File: src/rtl/brightness_control_pkg.sv
// Shared types and constants for the brightness control Avalon-ST Video encoder.
package brightness_control_pkg;

   typedef enum logic [4:0] {
      ST_IDLE  = 5'b00001,
      ST_CTYPE = 5'b00010,
      ST_CHEAD = 5'b00100,
      ST_VTYPE = 5'b01000,
      ST_DATA  = 5'b10000
   } state_t;

   localparam logic [3:0] TYPE_CTRL  = 4'hF;
   localparam logic [3:0] TYPE_VIDEO = 4'h0;

   // Nine header nibbles spread over COLOR_PLANES symbols per beat.
   function automatic int unsigned hdr_beats(input int unsigned planes);
      return (9 + planes - 1) / planes;
   endfunction

endpackage

File: src/rtl/brightness_control_encode_if.sv
// Avalon-ST Video stream bundle: data/valid/sop/eop forward, ready backward.
interface brightness_control_encode_if #(
   parameter int DATA_WIDTH = 24
);
   logic [DATA_WIDTH-1:0] data;
   logic                  valid;
   logic                  startofpacket;
   logic                  endofpacket;
   logic                  ready;

   modport master (output data, valid, startofpacket, endofpacket, input ready);
   modport slave  (input data, valid, startofpacket, endofpacket, output ready);
endinterface

File: src/rtl/brightness_control_hdr_pack.sv
// Packs the latched frame dimensions into one control-packet header beat.
module brightness_control_hdr_pack #(
   parameter int DATA_WIDTH   = 24,
   parameter int COLOR_BITS   = 8,
   parameter int COLOR_PLANES = 3
) (
   input  logic [15:0]           width,
   input  logic [15:0]           height,
   input  logic [3:0]            interlaced,
   input  logic [3:0]            beat,
   output logic [DATA_WIDTH-1:0] data
);
   logic [3:0] nib [9];
   logic [7:0] idx;

   always_comb begin
      nib[0] = width[15:12];
      nib[1] = width[11:8];
      nib[2] = width[7:4];
      nib[3] = width[3:0];
      nib[4] = height[15:12];
      nib[5] = height[11:8];
      nib[6] = height[7:4];
      nib[7] = height[3:0];
      nib[8] = interlaced;
      data   = '0;
      idx    = '0;
      for (int j = 0; j < COLOR_PLANES; j++) begin
         idx = {4'd0, beat} * 8'(COLOR_PLANES) + 8'(j);
         // Symbols past the ninth nibble stay zero.
         if (idx < 8'd9) data[j*COLOR_BITS +: 4] = nib[idx[3:0]];
      end
   end
endmodule

File: src/rtl/brightness_control_encode.sv
// Re-encodes a bare pixel stream as control packet + video packet per frame.
// BRIGHTNESS_CONTROL_ENCODE_CTRL_PKT_EN enables the control packet; otherwise only the video type beat is added.
module brightness_control_encode
   import brightness_control_pkg::*;
#(
   parameter int DATA_WIDTH   = 24,
   parameter int COLOR_BITS   = 8,
   parameter int COLOR_PLANES = 3
) (
   input  logic                        clk,
   input  logic                        rst_n,
   input  logic [15:0]                 im_width,
   input  logic [15:0]                 im_height,
   input  logic [3:0]                  im_interlaced,
   brightness_control_encode_if.slave  din,
   brightness_control_encode_if.master dout
);
   localparam int HDR_BEATS = int'(hdr_beats(COLOR_PLANES));

   state_t state;

`ifdef BRIGHTNESS_CONTROL_ENCODE_CTRL_PKT_EN
   logic [15:0]           lat_width;
   logic [15:0]           lat_height;
   logic [3:0]            lat_interlaced;
   logic [3:0]            cnt;
   logic [DATA_WIDTH-1:0] hdr_data;

   brightness_control_hdr_pack #(
      .DATA_WIDTH  (DATA_WIDTH),
      .COLOR_BITS  (COLOR_BITS),
      .COLOR_PLANES(COLOR_PLANES)
   ) u_hdr_pack (
      .width      (lat_width),
      .height     (lat_height),
      .interlaced (lat_interlaced),
      .beat       (cnt),
      .data       (hdr_data)
   );
`else
   logic unused_im;
   assign unused_im = ^{im_width, im_height, im_interlaced};
`endif

   always_ff @(posedge clk or negedge rst_n) begin
      if (!rst_n) begin
         state <= ST_IDLE;
`ifdef BRIGHTNESS_CONTROL_ENCODE_CTRL_PKT_EN
         cnt            <= '0;
         lat_width      <= '0;
         lat_height     <= '0;
         lat_interlaced <= '0;
`endif
      end else begin
         case (state)
            ST_IDLE: if (din.valid && din.startofpacket) begin
`ifdef BRIGHTNESS_CONTROL_ENCODE_CTRL_PKT_EN
               lat_width      <= im_width;
               lat_height     <= im_height;
               lat_interlaced <= im_interlaced;
               state          <= ST_CTYPE;
`else
               state <= ST_VTYPE;
`endif
            end
`ifdef BRIGHTNESS_CONTROL_ENCODE_CTRL_PKT_EN
            ST_CTYPE: if (dout.ready) begin
               cnt   <= '0;
               state <= ST_CHEAD;
            end
            ST_CHEAD: if (dout.ready) begin
               if (cnt == 4'(HDR_BEATS - 1)) begin
                  cnt   <= '0;
                  state <= ST_VTYPE;
               end else begin
                  cnt <= cnt + 4'd1;
               end
            end
`endif
            ST_VTYPE: if (dout.ready) state <= ST_DATA;
            ST_DATA:  if (din.valid && dout.ready && din.endofpacket) state <= ST_IDLE;
            default:  state <= ST_IDLE;
         endcase
      end
   end

   // Generated beats depend only on registered state, so they hold under backpressure.
   always_comb begin
      dout.valid         = 1'b0;
      dout.data          = '0;
      dout.startofpacket = 1'b0;
      dout.endofpacket   = 1'b0;
      din.ready          = 1'b0;
      case (state)
         ST_IDLE: din.ready = ~din.startofpacket;
`ifdef BRIGHTNESS_CONTROL_ENCODE_CTRL_PKT_EN
         ST_CTYPE: begin
            dout.valid         = 1'b1;
            dout.data[3:0]     = TYPE_CTRL;
            dout.startofpacket = 1'b1;
         end
         ST_CHEAD: begin
            dout.valid       = 1'b1;
            dout.data        = hdr_data;
            dout.endofpacket = (cnt == 4'(HDR_BEATS - 1));
         end
`endif
         ST_VTYPE: begin
            dout.valid         = 1'b1;
            dout.data[3:0]     = TYPE_VIDEO;
            dout.startofpacket = 1'b1;
         end
         ST_DATA: begin
            dout.valid       = din.valid;
            dout.data        = din.data;
            dout.endofpacket = din.endofpacket;
            din.ready        = dout.ready;
         end
         default: ;
      endcase
   end
endmodule
File: src/flat_wrapper.sv
// flat-port wrapper written by rule: the top's interface ports become plain ports
module brightness_control_encode_flat import brightness_control_pkg::*;
#(
   parameter int DATA_WIDTH   = 24,
   parameter int COLOR_BITS   = 8,
   parameter int COLOR_PLANES = 3
)
  (clk, rst_n, im_width, im_height, im_interlaced, din_data, din_valid, din_startofpacket, din_endofpacket, din_ready, dout_data, dout_valid, dout_startofpacket, dout_endofpacket, dout_ready);
  brightness_control_encode_if #(.DATA_WIDTH(DATA_WIDTH)) din_i ();
  brightness_control_encode_if #(.DATA_WIDTH(DATA_WIDTH)) dout_i ();
  input  logic clk;
  input  logic rst_n;
  input  logic [15:0] im_width;
  input  logic [15:0] im_height;
  input  logic [3:0] im_interlaced;
  input wire logic [$bits(din_i.data)-1:0] din_data;
  input wire logic [$bits(din_i.valid)-1:0] din_valid;
  input wire logic [$bits(din_i.startofpacket)-1:0] din_startofpacket;
  input wire logic [$bits(din_i.endofpacket)-1:0] din_endofpacket;
  output wire logic [$bits(din_i.ready)-1:0] din_ready;
  output wire logic [$bits(dout_i.data)-1:0] dout_data;
  output wire logic [$bits(dout_i.valid)-1:0] dout_valid;
  output wire logic [$bits(dout_i.startofpacket)-1:0] dout_startofpacket;
  output wire logic [$bits(dout_i.endofpacket)-1:0] dout_endofpacket;
  input wire logic [$bits(dout_i.ready)-1:0] dout_ready;
  assign din_i.data = din_data;
  assign din_i.valid = din_valid;
  assign din_i.startofpacket = din_startofpacket;
  assign din_i.endofpacket = din_endofpacket;
  assign din_ready = din_i.ready;
  assign dout_data = dout_i.data;
  assign dout_valid = dout_i.valid;
  assign dout_startofpacket = dout_i.startofpacket;
  assign dout_endofpacket = dout_i.endofpacket;
  assign dout_i.ready = dout_ready;
  brightness_control_encode #(.DATA_WIDTH(DATA_WIDTH), .COLOR_BITS(COLOR_BITS), .COLOR_PLANES(COLOR_PLANES)) u_core (.clk(clk), .rst_n(rst_n), .im_width(im_width), .im_height(im_height), .im_interlaced(im_interlaced), .din(din_i), .dout(dout_i));
endmodule
File: config.mk
export PLATFORM = ihp-sg13g2
export DESIGN_NAME = brightness_control_encode_flat
export DESIGN_NICKNAME = d
export VERILOG_FILES = /design/src/rtl/brightness_control_pkg.sv /design/src/rtl/brightness_control_encode_if.sv /design/src/rtl/brightness_control_hdr_pack.sv /design/src/rtl/brightness_control_encode.sv /design/src/flat_wrapper.sv
export SDC_FILE = /design/constraint.sdc
export NUM_CORES = 1
export LEC_CHECK = 0
export ABC_CLOCK_PERIOD_IN_PS = 2600
export BUFFER_PORTS_ARGS = -buffer_cell sg13g2_buf_2
export CORE_AREA = 24 24 87 90
export DETAILED_ROUTE_END_ITERATION = 6
export DIE_AREA = 0 0 111 114
export PLACE_DENSITY_LB_ADDON = 0.25
export SYNTH_ARGS = -nofsm -noshare
export SYNTH_HDL_FRONTEND = slang
export SYNTH_SLANG_ARGS = --single-unit
export TNS_END_PERCENT = 10
File: constraint.sdc
create_clock -name clk -period 2.6 [get_ports clk]
set_input_delay 0.65 -clock clk [delete_from_list [all_inputs] [get_ports clk]]
set_output_delay 0.65 -clock clk [all_outputs]
set_load 0.005 [all_outputs]
==> impl_metrics.yaml, run 1 <==
floorplan:
  fp.dieW_um: 111
  die_area_mm2: 0.0127
  start_util: 0.174
  core_area_mm2: 0.00380
  core.rowCount: 16
  tapCellCount: 0
  die_h_um: 114
  pin_count: 94
critical_path:
  cp-start-kind: "flip-flop"
  endpoint_kind: "primary output"
  cp_top_family: "simple AND/OR/NAND/NOR gates"
  slowest_stage: "dfrbpq_1"
  cp.arrival_ps: 1180
  path_cells: "nor2b_2, and2_2, buf_1, buf_1, and2_1, buf_2"
  path_buf_inv: 3
  cp_max_fo: 8
  critPathMaxStageDelay_ps: 240
  reg2reg_depth: 4
  crit_top_cell: "buf_1"
  timing.critical_path.required_ps: 1950
  path_depth: 6
  critPathKind: "flip-flop to primary output"
clock_tree:
  clkLatencyLatePin_ps: 140
  numCtsBuffers: 3
  clockBufferDepth: 2
  cts_tree: "built"
  hold_buffers: 0
  ctsResizeCount: 0
  clk_transition_reported_paths_ps: 30
  postCtsSetupRepairBufs: 0
  root_buffer: "buf_2"
  cts_max_level: 1
  cts_sinks: 3
pwr:
  finalPower_mw: 0.140
  p_leak_nw: 172
  irDropWorstVdd_mv: 0.850
  power_density_mw_per_mm2: 120
placement:
  placed_cells: 112
  port-buffer-count: 57
  dp_hpwl_um: 2770
  place.gp.congestion: 0.603
finish:
  largest_register_ffs: 3
  area_delta_synth_final_pct: 76.9
  reg.largest.list: "u_core.state: 3 flops"
  final_cells: 116
  drive_gt1_frac: 0.534
  nets: 183
  antenna_cells: 0
  largest-register: "u_core.state"
routing:
  via_per_inst: 4.65
  drc: 0
  vias: 539
  metal2_length_um: 1440
  detail_route.first_pass.iterations: 4
  route.metal4.wl_um: 0
  drt_iter0_drc: 50
  wl_per_cell_um: 26.5
  wl_metal3_um: 1630
  drtAntennaViolNets: 0
  finalWirelength_um: 3080
yosys:
  yosys.cell_types.count: 15
  synth_area_leaders: "and2_1 37%, dfrbpq_1 22%, buf_8 11%, a21oi_1 5.5%, nor2b_1 4.1%"
  yosysMostFrequentCell: "and2_1"
  syn_nets: 120
  synth_common_cells: "27 x and2_1, 4 x a21oi_1, 3 x buf_8, 3 x dfrbpq_1, 3 x nor2b_1"
  synth-xor-area-share: 0
  synth-simple-area-share: 0.552
  synth_comb_area_leader: "simple AND/OR/NAND/NOR gates"
  postSynthAreaPerCell_um2: 12.2
  synth_top_area_cell: "and2_1"
  synth-compound-area-share: 0.118
  synth_ff_type: "dfrbpq_1"
  synth_cells: 54
  yosys-mux-area-fraction: 0
  synth_top_area_frac: 0.371
  synth_seq_cells: 3
  synth_area_um2: 660
  yosys_warnings: 1
  ys_seq_area_frac: 0.223
timing:
  fmax_mhz: 547
  finalSetupTns_ps: 0
  hold_viol_final: 0
  drv_fanout: 0
  finalMaxSlewViolations: 0
  setup_viol: 0
  fin_crit_sh: 0.703
  rsz0062_at_grt: "no"
  finalCriticalPeriod_ps: 1830
  slew_headroom: 0.942
  fin_skew_ps: 4.04
  max_slew.worst_pin.slew_ps: 145
  timing.hold.ws_ps: 332
run:
  max_cap_violations: 0
worst_hold_path:
  min_path_cells: 1
  hp-class: "flip-flop to flip-flop"
grt:
  grt_max_degree: 9
  grtUsageTotal: 0.0331
  antenna_found_initial: 0
  grt_pass1_wl_um: 4340
  grt_overflow_total: 0
  grt_pass1_vias: 573
outcome:
  status: "completed"
-- layer usage --
metal   track usage  vias to the layer above  share of wire
Metal5            0                        -              0
Metal4            0                        0              0
Metal3       0.0600                        0           0.53
Metal2       0.0740                      241           0.47
Metal1            -                      298              -
-- power breakdown --
group | switching (mW) | internal, mW
clock | 0.0153 | 0.0236
sequential | 0.00231 | 0.0670
combinational | 0.0124 | 0.0191
total | 0.0301 | 0.110
-- cell type report --
class | instances | area [µm²]
flip-flops and latches | 3 | 147
repair buffers | 61 | 546
clock inverters | 1 | 5.44
fillers | 263 | 2630
multi-input cells | 48 | 443
clock buffers | 3 | 27.2
-- worst reg2reg max path, stage delays in order, from the launching register on --
cell,delay (ps)
dfrbpq_1,240
nor2b_2,160
nor2b_1,130
o21ai_1,70
o21ai_1,40
-- worst paths after layout --
path	startpoint	endpoint	slack [ps]
hold reg to reg	u_core.state[4]	u_core.state[3]	330
min in group asynchronous	rst_n	u_core.state[3]	700
setup / recovery	u_core.state[4]	dout_data[20]	770
hold / removal	u_core.state[4]	u_core.state[3]	330
max in group asynchronous	rst_n	u_core.state[0]	1880
setup reg to reg	u_core.state[4]	u_core.state[0]	1830
-- through the flow --
step	utilization	setup slack (ps)	area (µm²)
finish	0.307	772	1170
global route	0.307	632	1170
CTS	0.307	751	1170
detailed placement	0.299	912	1140
global placement	0.299	937	1140
floorplan	-	1150	660
-- cell families after synthesis --
logic type             Yosys count
and+or+nand+nor                 40
AOI/OAI and AO/OA                8
buffers and inverters            3
DFF                              3
-- placed cells by master (no fill, tap or decap), drive strengths merged --
| cell | synthesis | layout |
|---|---|---|
| inv | 0 | 1 |
| and2 | 28 | 28 |
| nor2b | 4 | 4 |
| nand3 | 2 | 2 |
| nand3b | 1 | 1 |
| nand2 | 2 | 2 |
| buf | 3 | 64 |
| dfrbpq | 3 | 3 |
| nor2 | 2 | 2 |
| a21o | 1 | 1 |
| a22oi | 1 | 1 |
| a21oi | 4 | 4 |
| nand2b | 1 | 1 |
| o21ai | 2 | 2 |
(Power assumes the default switching activity.)
==> run 2: changes to the inputs <==
--- a/config.mk
+++ b/config.mk
@@ -5,7 +5,7 @@
 export SDC_FILE = /design/constraint.sdc
 export NUM_CORES = 1
 export LEC_CHECK = 0
-export ABC_CLOCK_PERIOD_IN_PS = 2600
+export ABC_CLOCK_PERIOD_IN_PS = 1600
 export BUFFER_PORTS_ARGS = -buffer_cell sg13g2_buf_2
 export CORE_AREA = 24 24 87 90
 export DETAILED_ROUTE_END_ITERATION = 6
==> constraint.sdc (replaced) <==
create_clock -name clk -period 1.6 [get_ports clk]
set_input_delay 0.4 -clock clk [delete_from_list [all_inputs] [get_ports clk]]
set_output_delay 0.4 -clock clk [all_outputs]
set_load 0.005 [all_outputs]
==> run 2 against run 1 <==
Die area did not move. Cell area did not move. Sequential power rose by 63%. Flip-flop and latch count did not move. Register-to-register slack got worse by 1000 ps. Worst hold slack got worse by 3.2 ps. First-iteration DRC count fell by 44%. Critical endpoint is now dout_data[15]. Largest cell class unchanged.
==> impl_metrics.yaml, run 2 (same netlist as run 1, synthesis figures left out) <==
floorplan:
  start_util: 0.174
  core.rowCount: 16
  core_area_mm2: 0.00380
  die_area_mm2: 0.0127
  tapCellCount: 0
  fp.dieW_um: 111
  die_h_um: 114
  pin_count: 94
clock_tree:
  clkLatencyLatePin_ps: 140
  clk_transition_reported_paths_ps: 30
  cts_max_level: 1
  ctsResizeCount: 0
  numCtsBuffers: 3
  hold_buffers: 0
  cts_sinks: 3
  clockBufferDepth: 2
  root_buffer: "buf_2"
  postCtsSetupRepairBufs: 0
  cts_tree: "built"
finish:
  final_common_cell: "buf_2"
  drive_gt1_frac: 0.534
  nets: 183
  fillerInstances: 273
  largest_register_ffs: 3
  area_delta_synth_final_pct: 76.9
  reg.largest.list: "u_core.state: 3 flops"
  final_cell_mix: "60 x buf_2, 27 x and2_1, 4 x a21oi_1, 4 x buf_1"
  multi_input_area_um2: 443
  seq_area_um2: 147
  antenna_cells: 0
  largest-register: "u_core.state"
routing:
  vias: 539
  detail_route.first_pass.iterations: 3
  drtAntennaViolNets: 0
  wl_per_cell_um: 27.0
  drc: 0
  via_per_inst: 4.65
  drt_iter0_drc: 28
  finalWirelength_um: 3140
run:
  max_cap_violations: 0
critical_path:
  cp.arrival_ps: 1050
  timing.critical_path.required_ps: 1200
  cp_max_fo: 8
  cp-start-kind: "flip-flop"
  endpoint_kind: "primary output"
  critPathKind: "flip-flop to primary output"
timing:
  fmax_mhz: 688
  finalSetupTns_ps: 0
  max_slew.worst_pin.slew_ps: 160
  rsz0062_at_grt: "no"
  finalCriticalPeriod_ps: 1450
  slew_headroom: 0.936
  fin_skew_ps: 6.22
  drv_fanout: 0
  hold_viol_final: 0
  finalMaxSlewViolations: 0
  fin_crit_sh: 0.908
  setup_viol: 0
pwr:
  irDropWorstVdd_mv: 3.85
  power_density_mw_per_mm2: 194
  finalPower_mw: 0.227
  p_leak_nw: 171
grt:
  grtUsageTotal: 0.0339
  grt_pass1_vias: 573
  grt_overflow_total: 0
  grt_pass1_wl_um: 4420
  grt_max_degree: 9
  antenna_found_initial: 0
placement:
  port-buffer-count: 57
  place.gp.congestion: 0.604
  dp_hpwl_um: 2810
outcome:
  status: "completed"
worst_hold_path:
  hp-class: "flip-flop to flip-flop"
[run 2: worst max-delay path, cell delays in order (launching register included)]
cell	delay, ps
dfrbpq_1	240
nor2b_2	160
and2_2	160
buf_1	150
and2_1	120
buf_2	80
[run 2: power breakdown]
part | switching (mW) | internal (mW) | total, mW
Clock | 0.0245 | 0.0384 | 0.0630
Sequential | 0.00380 | 0.109 | 0.113
Combinational | 0.0204 | 0.0311 | 0.0515
[run 2: layout make-up]
cell class | instances | area share
Multi-Input combinational cell | 48 | 0.379
Sequential cell | 3 | 0.126
Clock buffer | 3 | 0.0233
Clock inverter | 1 | 0.00466
Timing Repair Buffer | 61 | 0.467
[run 2: final timing paths]
kind	end	slack, ps	startpoint	cells past startpoint
worst max-delay path	dout_data[15]	150	u_core.state[4]	5
worst min-delay path	u_core.state[3]	330	u_core.state[4]	1
worst max register to register	u_core.state[0]	820	u_core.state[4]	4
worst min register to register	u_core.state[3]	330	u_core.state[4]	1
max in group asynchronous	u_core.state[0]	1130	rst_n	1
min in group asynchronous	u_core.state[3]	450	rst_n	1
[run 2: metrics by stage]
step | area (µm²) | instances | setup slack, ps | utilization | hold slack, ps
after floorplan | 660 | 54 | 520 | - | 277
after global placement | 1140 | 112 | 309 | 0.299 | 317
after detailed placement | 1140 | 112 | 286 | 0.299 | 324
after CTS | 1170 | 116 | 127 | 0.307 | 334
after global routing | 1170 | 116 | 39.0 | 0.307 | 358
final | 1170 | 116 | 147 | 0.307 | 328
[run 2: metal layers]
metal	track usage	share of wire	routed length, µm	vias up
Metal5	0	0	0	-
Metal4	0	0	0	0
Metal3	0.0654	0.54	1700	0
Metal2	0.0706	0.46	1430	240
Metal1	-	-	-	299
==> run 3: changes to the inputs <==
--- a/config.mk
+++ b/config.mk
@@ -7,11 +7,12 @@
 export LEC_CHECK = 0
 export ABC_CLOCK_PERIOD_IN_PS = 1600
 export BUFFER_PORTS_ARGS = -buffer_cell sg13g2_buf_2
-export CORE_AREA = 24 24 87 90
+export CORE_AREA = 35 35 98 101
 export DETAILED_ROUTE_END_ITERATION = 6
-export DIE_AREA = 0 0 111 114
+export DIE_AREA = 0 0 133 136
 export PLACE_DENSITY_LB_ADDON = 0.25
 export SYNTH_ARGS = -nofsm -noshare
 export SYNTH_HDL_FRONTEND = slang
+export SYNTH_HIERARCHICAL = 1
 export SYNTH_SLANG_ARGS = --single-unit
 export TNS_END_PERCENT = 10
==> run 3 against run 2 <==
Wire length rose by 16%. Clock skew down 3.1 ps. Critical path type unchanged. Sequential power barely moved. Non-clock buffer count up 1. Clock power hardly changed.
==> impl_metrics.yaml, run 3 <==
yosys:
  synth-compound-area-share: 0.105
  synth_cells: 49
  synth_top_area_frac: 0.369
  postSynthAreaPerCell_um2: 13.0
  synth-simple-area-share: 0.554
  yosys_warnings: 4
  synth_ff_type: "dfrbpq_1"
  synth_comb_area_leader: "simple AND/OR/NAND/NOR gates"
  yosys-mux-area-fraction: 0
  syn_nets: 115
  synth_top_area_cell: "and2_1"
  synth-xor-area-share: 0
  yosys.cell_types.count: 14
  yosysMostFrequentCell: "and2_1"
  synth_area_leaders: "and2_1 37%, dfrbpq_1 23%, buf_8 11%, a21o_1 6.0%, nor2b_1 4.3%"
  synth_area_um2: 639
  synth_seq_cells: 3
  ys_seq_area_frac: 0.230
  synth_common_cells: "26 x and2_1, 3 x a21o_1, 3 x buf_8, 3 x dfrbpq_1, 3 x nor2b_1"
critical_path:
  cp-start-kind: "flip-flop"
  reg2reg_depth: 3
  critPathMaxStageDelay_ps: 230
  critPathKind: "flip-flop to primary output"
  slowest_stage: "dfrbpq_1"
  rrSetupSlack_ps: 880
  r2r-start: "u_core/state[4]"
  reg2reg_to: "u_core/state[0]"
  crit_end: "dout_data[12]"
  endpoint_kind: "primary output"
  cp.arrival_ps: 1040
  path_cells: "nor2b_2, and2_2, buf_1, and2_1, buf_2"
  cp-startpoint: "u_core/state[4]"
  path_depth: 5
  cp_max_fo: 8
  cp_top_family: "simple AND/OR/NAND/NOR gates"
  timing.critical_path.required_ps: 1200
  path_buf_inv: 2
finish:
  drive_gt1_frac: 0.563
  final_common_cell: "buf_2"
  nets: 179
  largest_register_ffs: 3
  largest-register: "u_core/state"
  final_cell_mix: "60 x buf_2, 26 x and2_1, 5 x buf_1"
  fillerInstances: 274
  antenna_cells: 0
  reg.largest.list: "u_core/state: 3 flops"
  final_cells: 112
  area_delta_synth_final_pct: 80.7
floorplan:
  fp.dieW_um: 133
  start_util: 0.168
  die_h_um: 136
  die_area_mm2: 0.0181
  core.rowCount: 16
  tapCellCount: 0
  core_area_mm2: 0.00380
  pin_count: 94
grt:
  grt_pass1_wl_um: 4560
  grt_overflow_total: 0
  grt_max_degree: 9
  grtUsageTotal: 0.0255
  antenna_found_initial: 0
  grt_pass1_vias: 539
clock_tree:
  ctsResizeCount: 0
  hold_buffers: 0
  clockBufferDepth: 2
  postCtsSetupRepairBufs: 0
  cts_tree: "built"
  cts_max_level: 1
  root_buffer: "buf_2"
  clk_transition_reported_paths_ps: 30
  clkLatencyLatePin_ps: 130
  numCtsBuffers: 3
  cts_sinks: 3
placement:
  dp_hpwl_um: 3370
  place.gp.congestion: 0.595
  port-buffer-count: 57
  placed_cells: 108
routing:
  finalWirelength_um: 3650
  drc: 0
  via_per_inst: 4.68
  drtAntennaViolNets: 0
  wl_per_cell_um: 32.6
  vias: 524
  drt_iter0_drc: 14
  detail_route.first_pass.iterations: 2
timing:
  rsz0062_at_grt: "no"
  fin_crit_sh: 0.903
  fin_skew_ps: 3.15
  hold_viol_final: 0
  finalSetupTns_ps: 0
  max_slew.worst_pin.slew_ps: 135
  finalMaxSlewViolations: 0
  fmax_mhz: 692
  slew_headroom: 0.946
  setup_viol: 0
  drv_fanout: 0
  finalCriticalPeriod_ps: 1440
outcome:
  status: "completed"
run:
  max_cap_violations: 0
pwr:
  power_density_mw_per_mm2: 195
  irDropWorstVdd_mv: 4.97
  p_leak_nw: 172
  finalPower_mw: 0.225
worst_hold_path:
  hp-class: "flip-flop to flip-flop"
[run 3: cell types whose count changed after synthesis, moves of 2 or more]
cell and delta:
a21oi_1 -3, a21o_1 +2, nor2_1 -2, nand2_1 -2
[run 3: how the worst min path moves through the flow]
| stage | start | endpoint | slack, ps | cells after the start |
|---|---|---|---|---|
| 4_1_cts | u_core/state[4] | u_core/state[3] | 320 | 1 |
| 3_3_place_gp | u_core/state[4] | u_core/state[3] | 310 | 1 |
| 3_5_place_dp | u_core/state[4] | u_core/state[3] | 310 | 1 |
| 5_1_grt | u_core/state[4] | u_core/state[3] | 340 | 1 |
| 2_1_floorplan | u_core/state[4] | u_core/state[3] | 270 | 1 |
| 6_report | u_core/state[4] | u_core/state[3] | 320 | 1 |
[run 3: through the flow]
stage / util / worst slack (ps) / hold WS, ps / area [µm²]
2_1_floorplan: - / 520 / 273 / 639
3_3_place_gp: 0.295 / 324 / 311 / 1120
3_5_place_dp: 0.295 / 303 / 312 / 1120
4_1_cts: 0.303 / 151 / 321 / 1150
5_1_grt: 0.303 / 62.6 / 337 / 1150
6_report: 0.303 / 155 / 316 / 1150
[run 3: worst register-to-register path: stages (launching register included)]
cell      delay (ps)
dfrbpq_1         230
nor2b_2          150
a21o_1           120
a21o_1           100
[run 3: power by group]
part,switching [mW],total (mW),internal [mW]
registers,0.00302,0.111,0.108
logic,0.0184,0.0507,0.0324
clock network,0.0242,0.0628,0.0384
[run 3: layout make-up]
| cell class | count | area, µm² | share of cell area |
|---|---|---|---|
| flip-flops and latches | 3 | 147 | 0.127 |
| clock inverters | 1 | 5.44 | 0.00472 |
| repair buffers | 62 | 553 | 0.480 |
| clock buffers | 3 | 27.2 | 0.0236 |
| multi-input cells | 43 | 421 | 0.365 |
[run 3: cell families after synthesis]
group,count (synthesis)
AND/OR/NAND/NOR,37
AO/OA/AOI/OAI,6
buffers and inverters,3
flip-flops,3
[run 3: layer usage]
| layer | wire length (µm) | part of all wire | global-route usage |
|---|---|---|---|
| Metal5 | 0 | 0 | 0 |
| Metal3 | 2660 | 0.73 | 0.0678 |
| Metal4 | 1 | 0.00027 | 0 |
| Metal2 | 990 | 0.27 | 0.0287 |
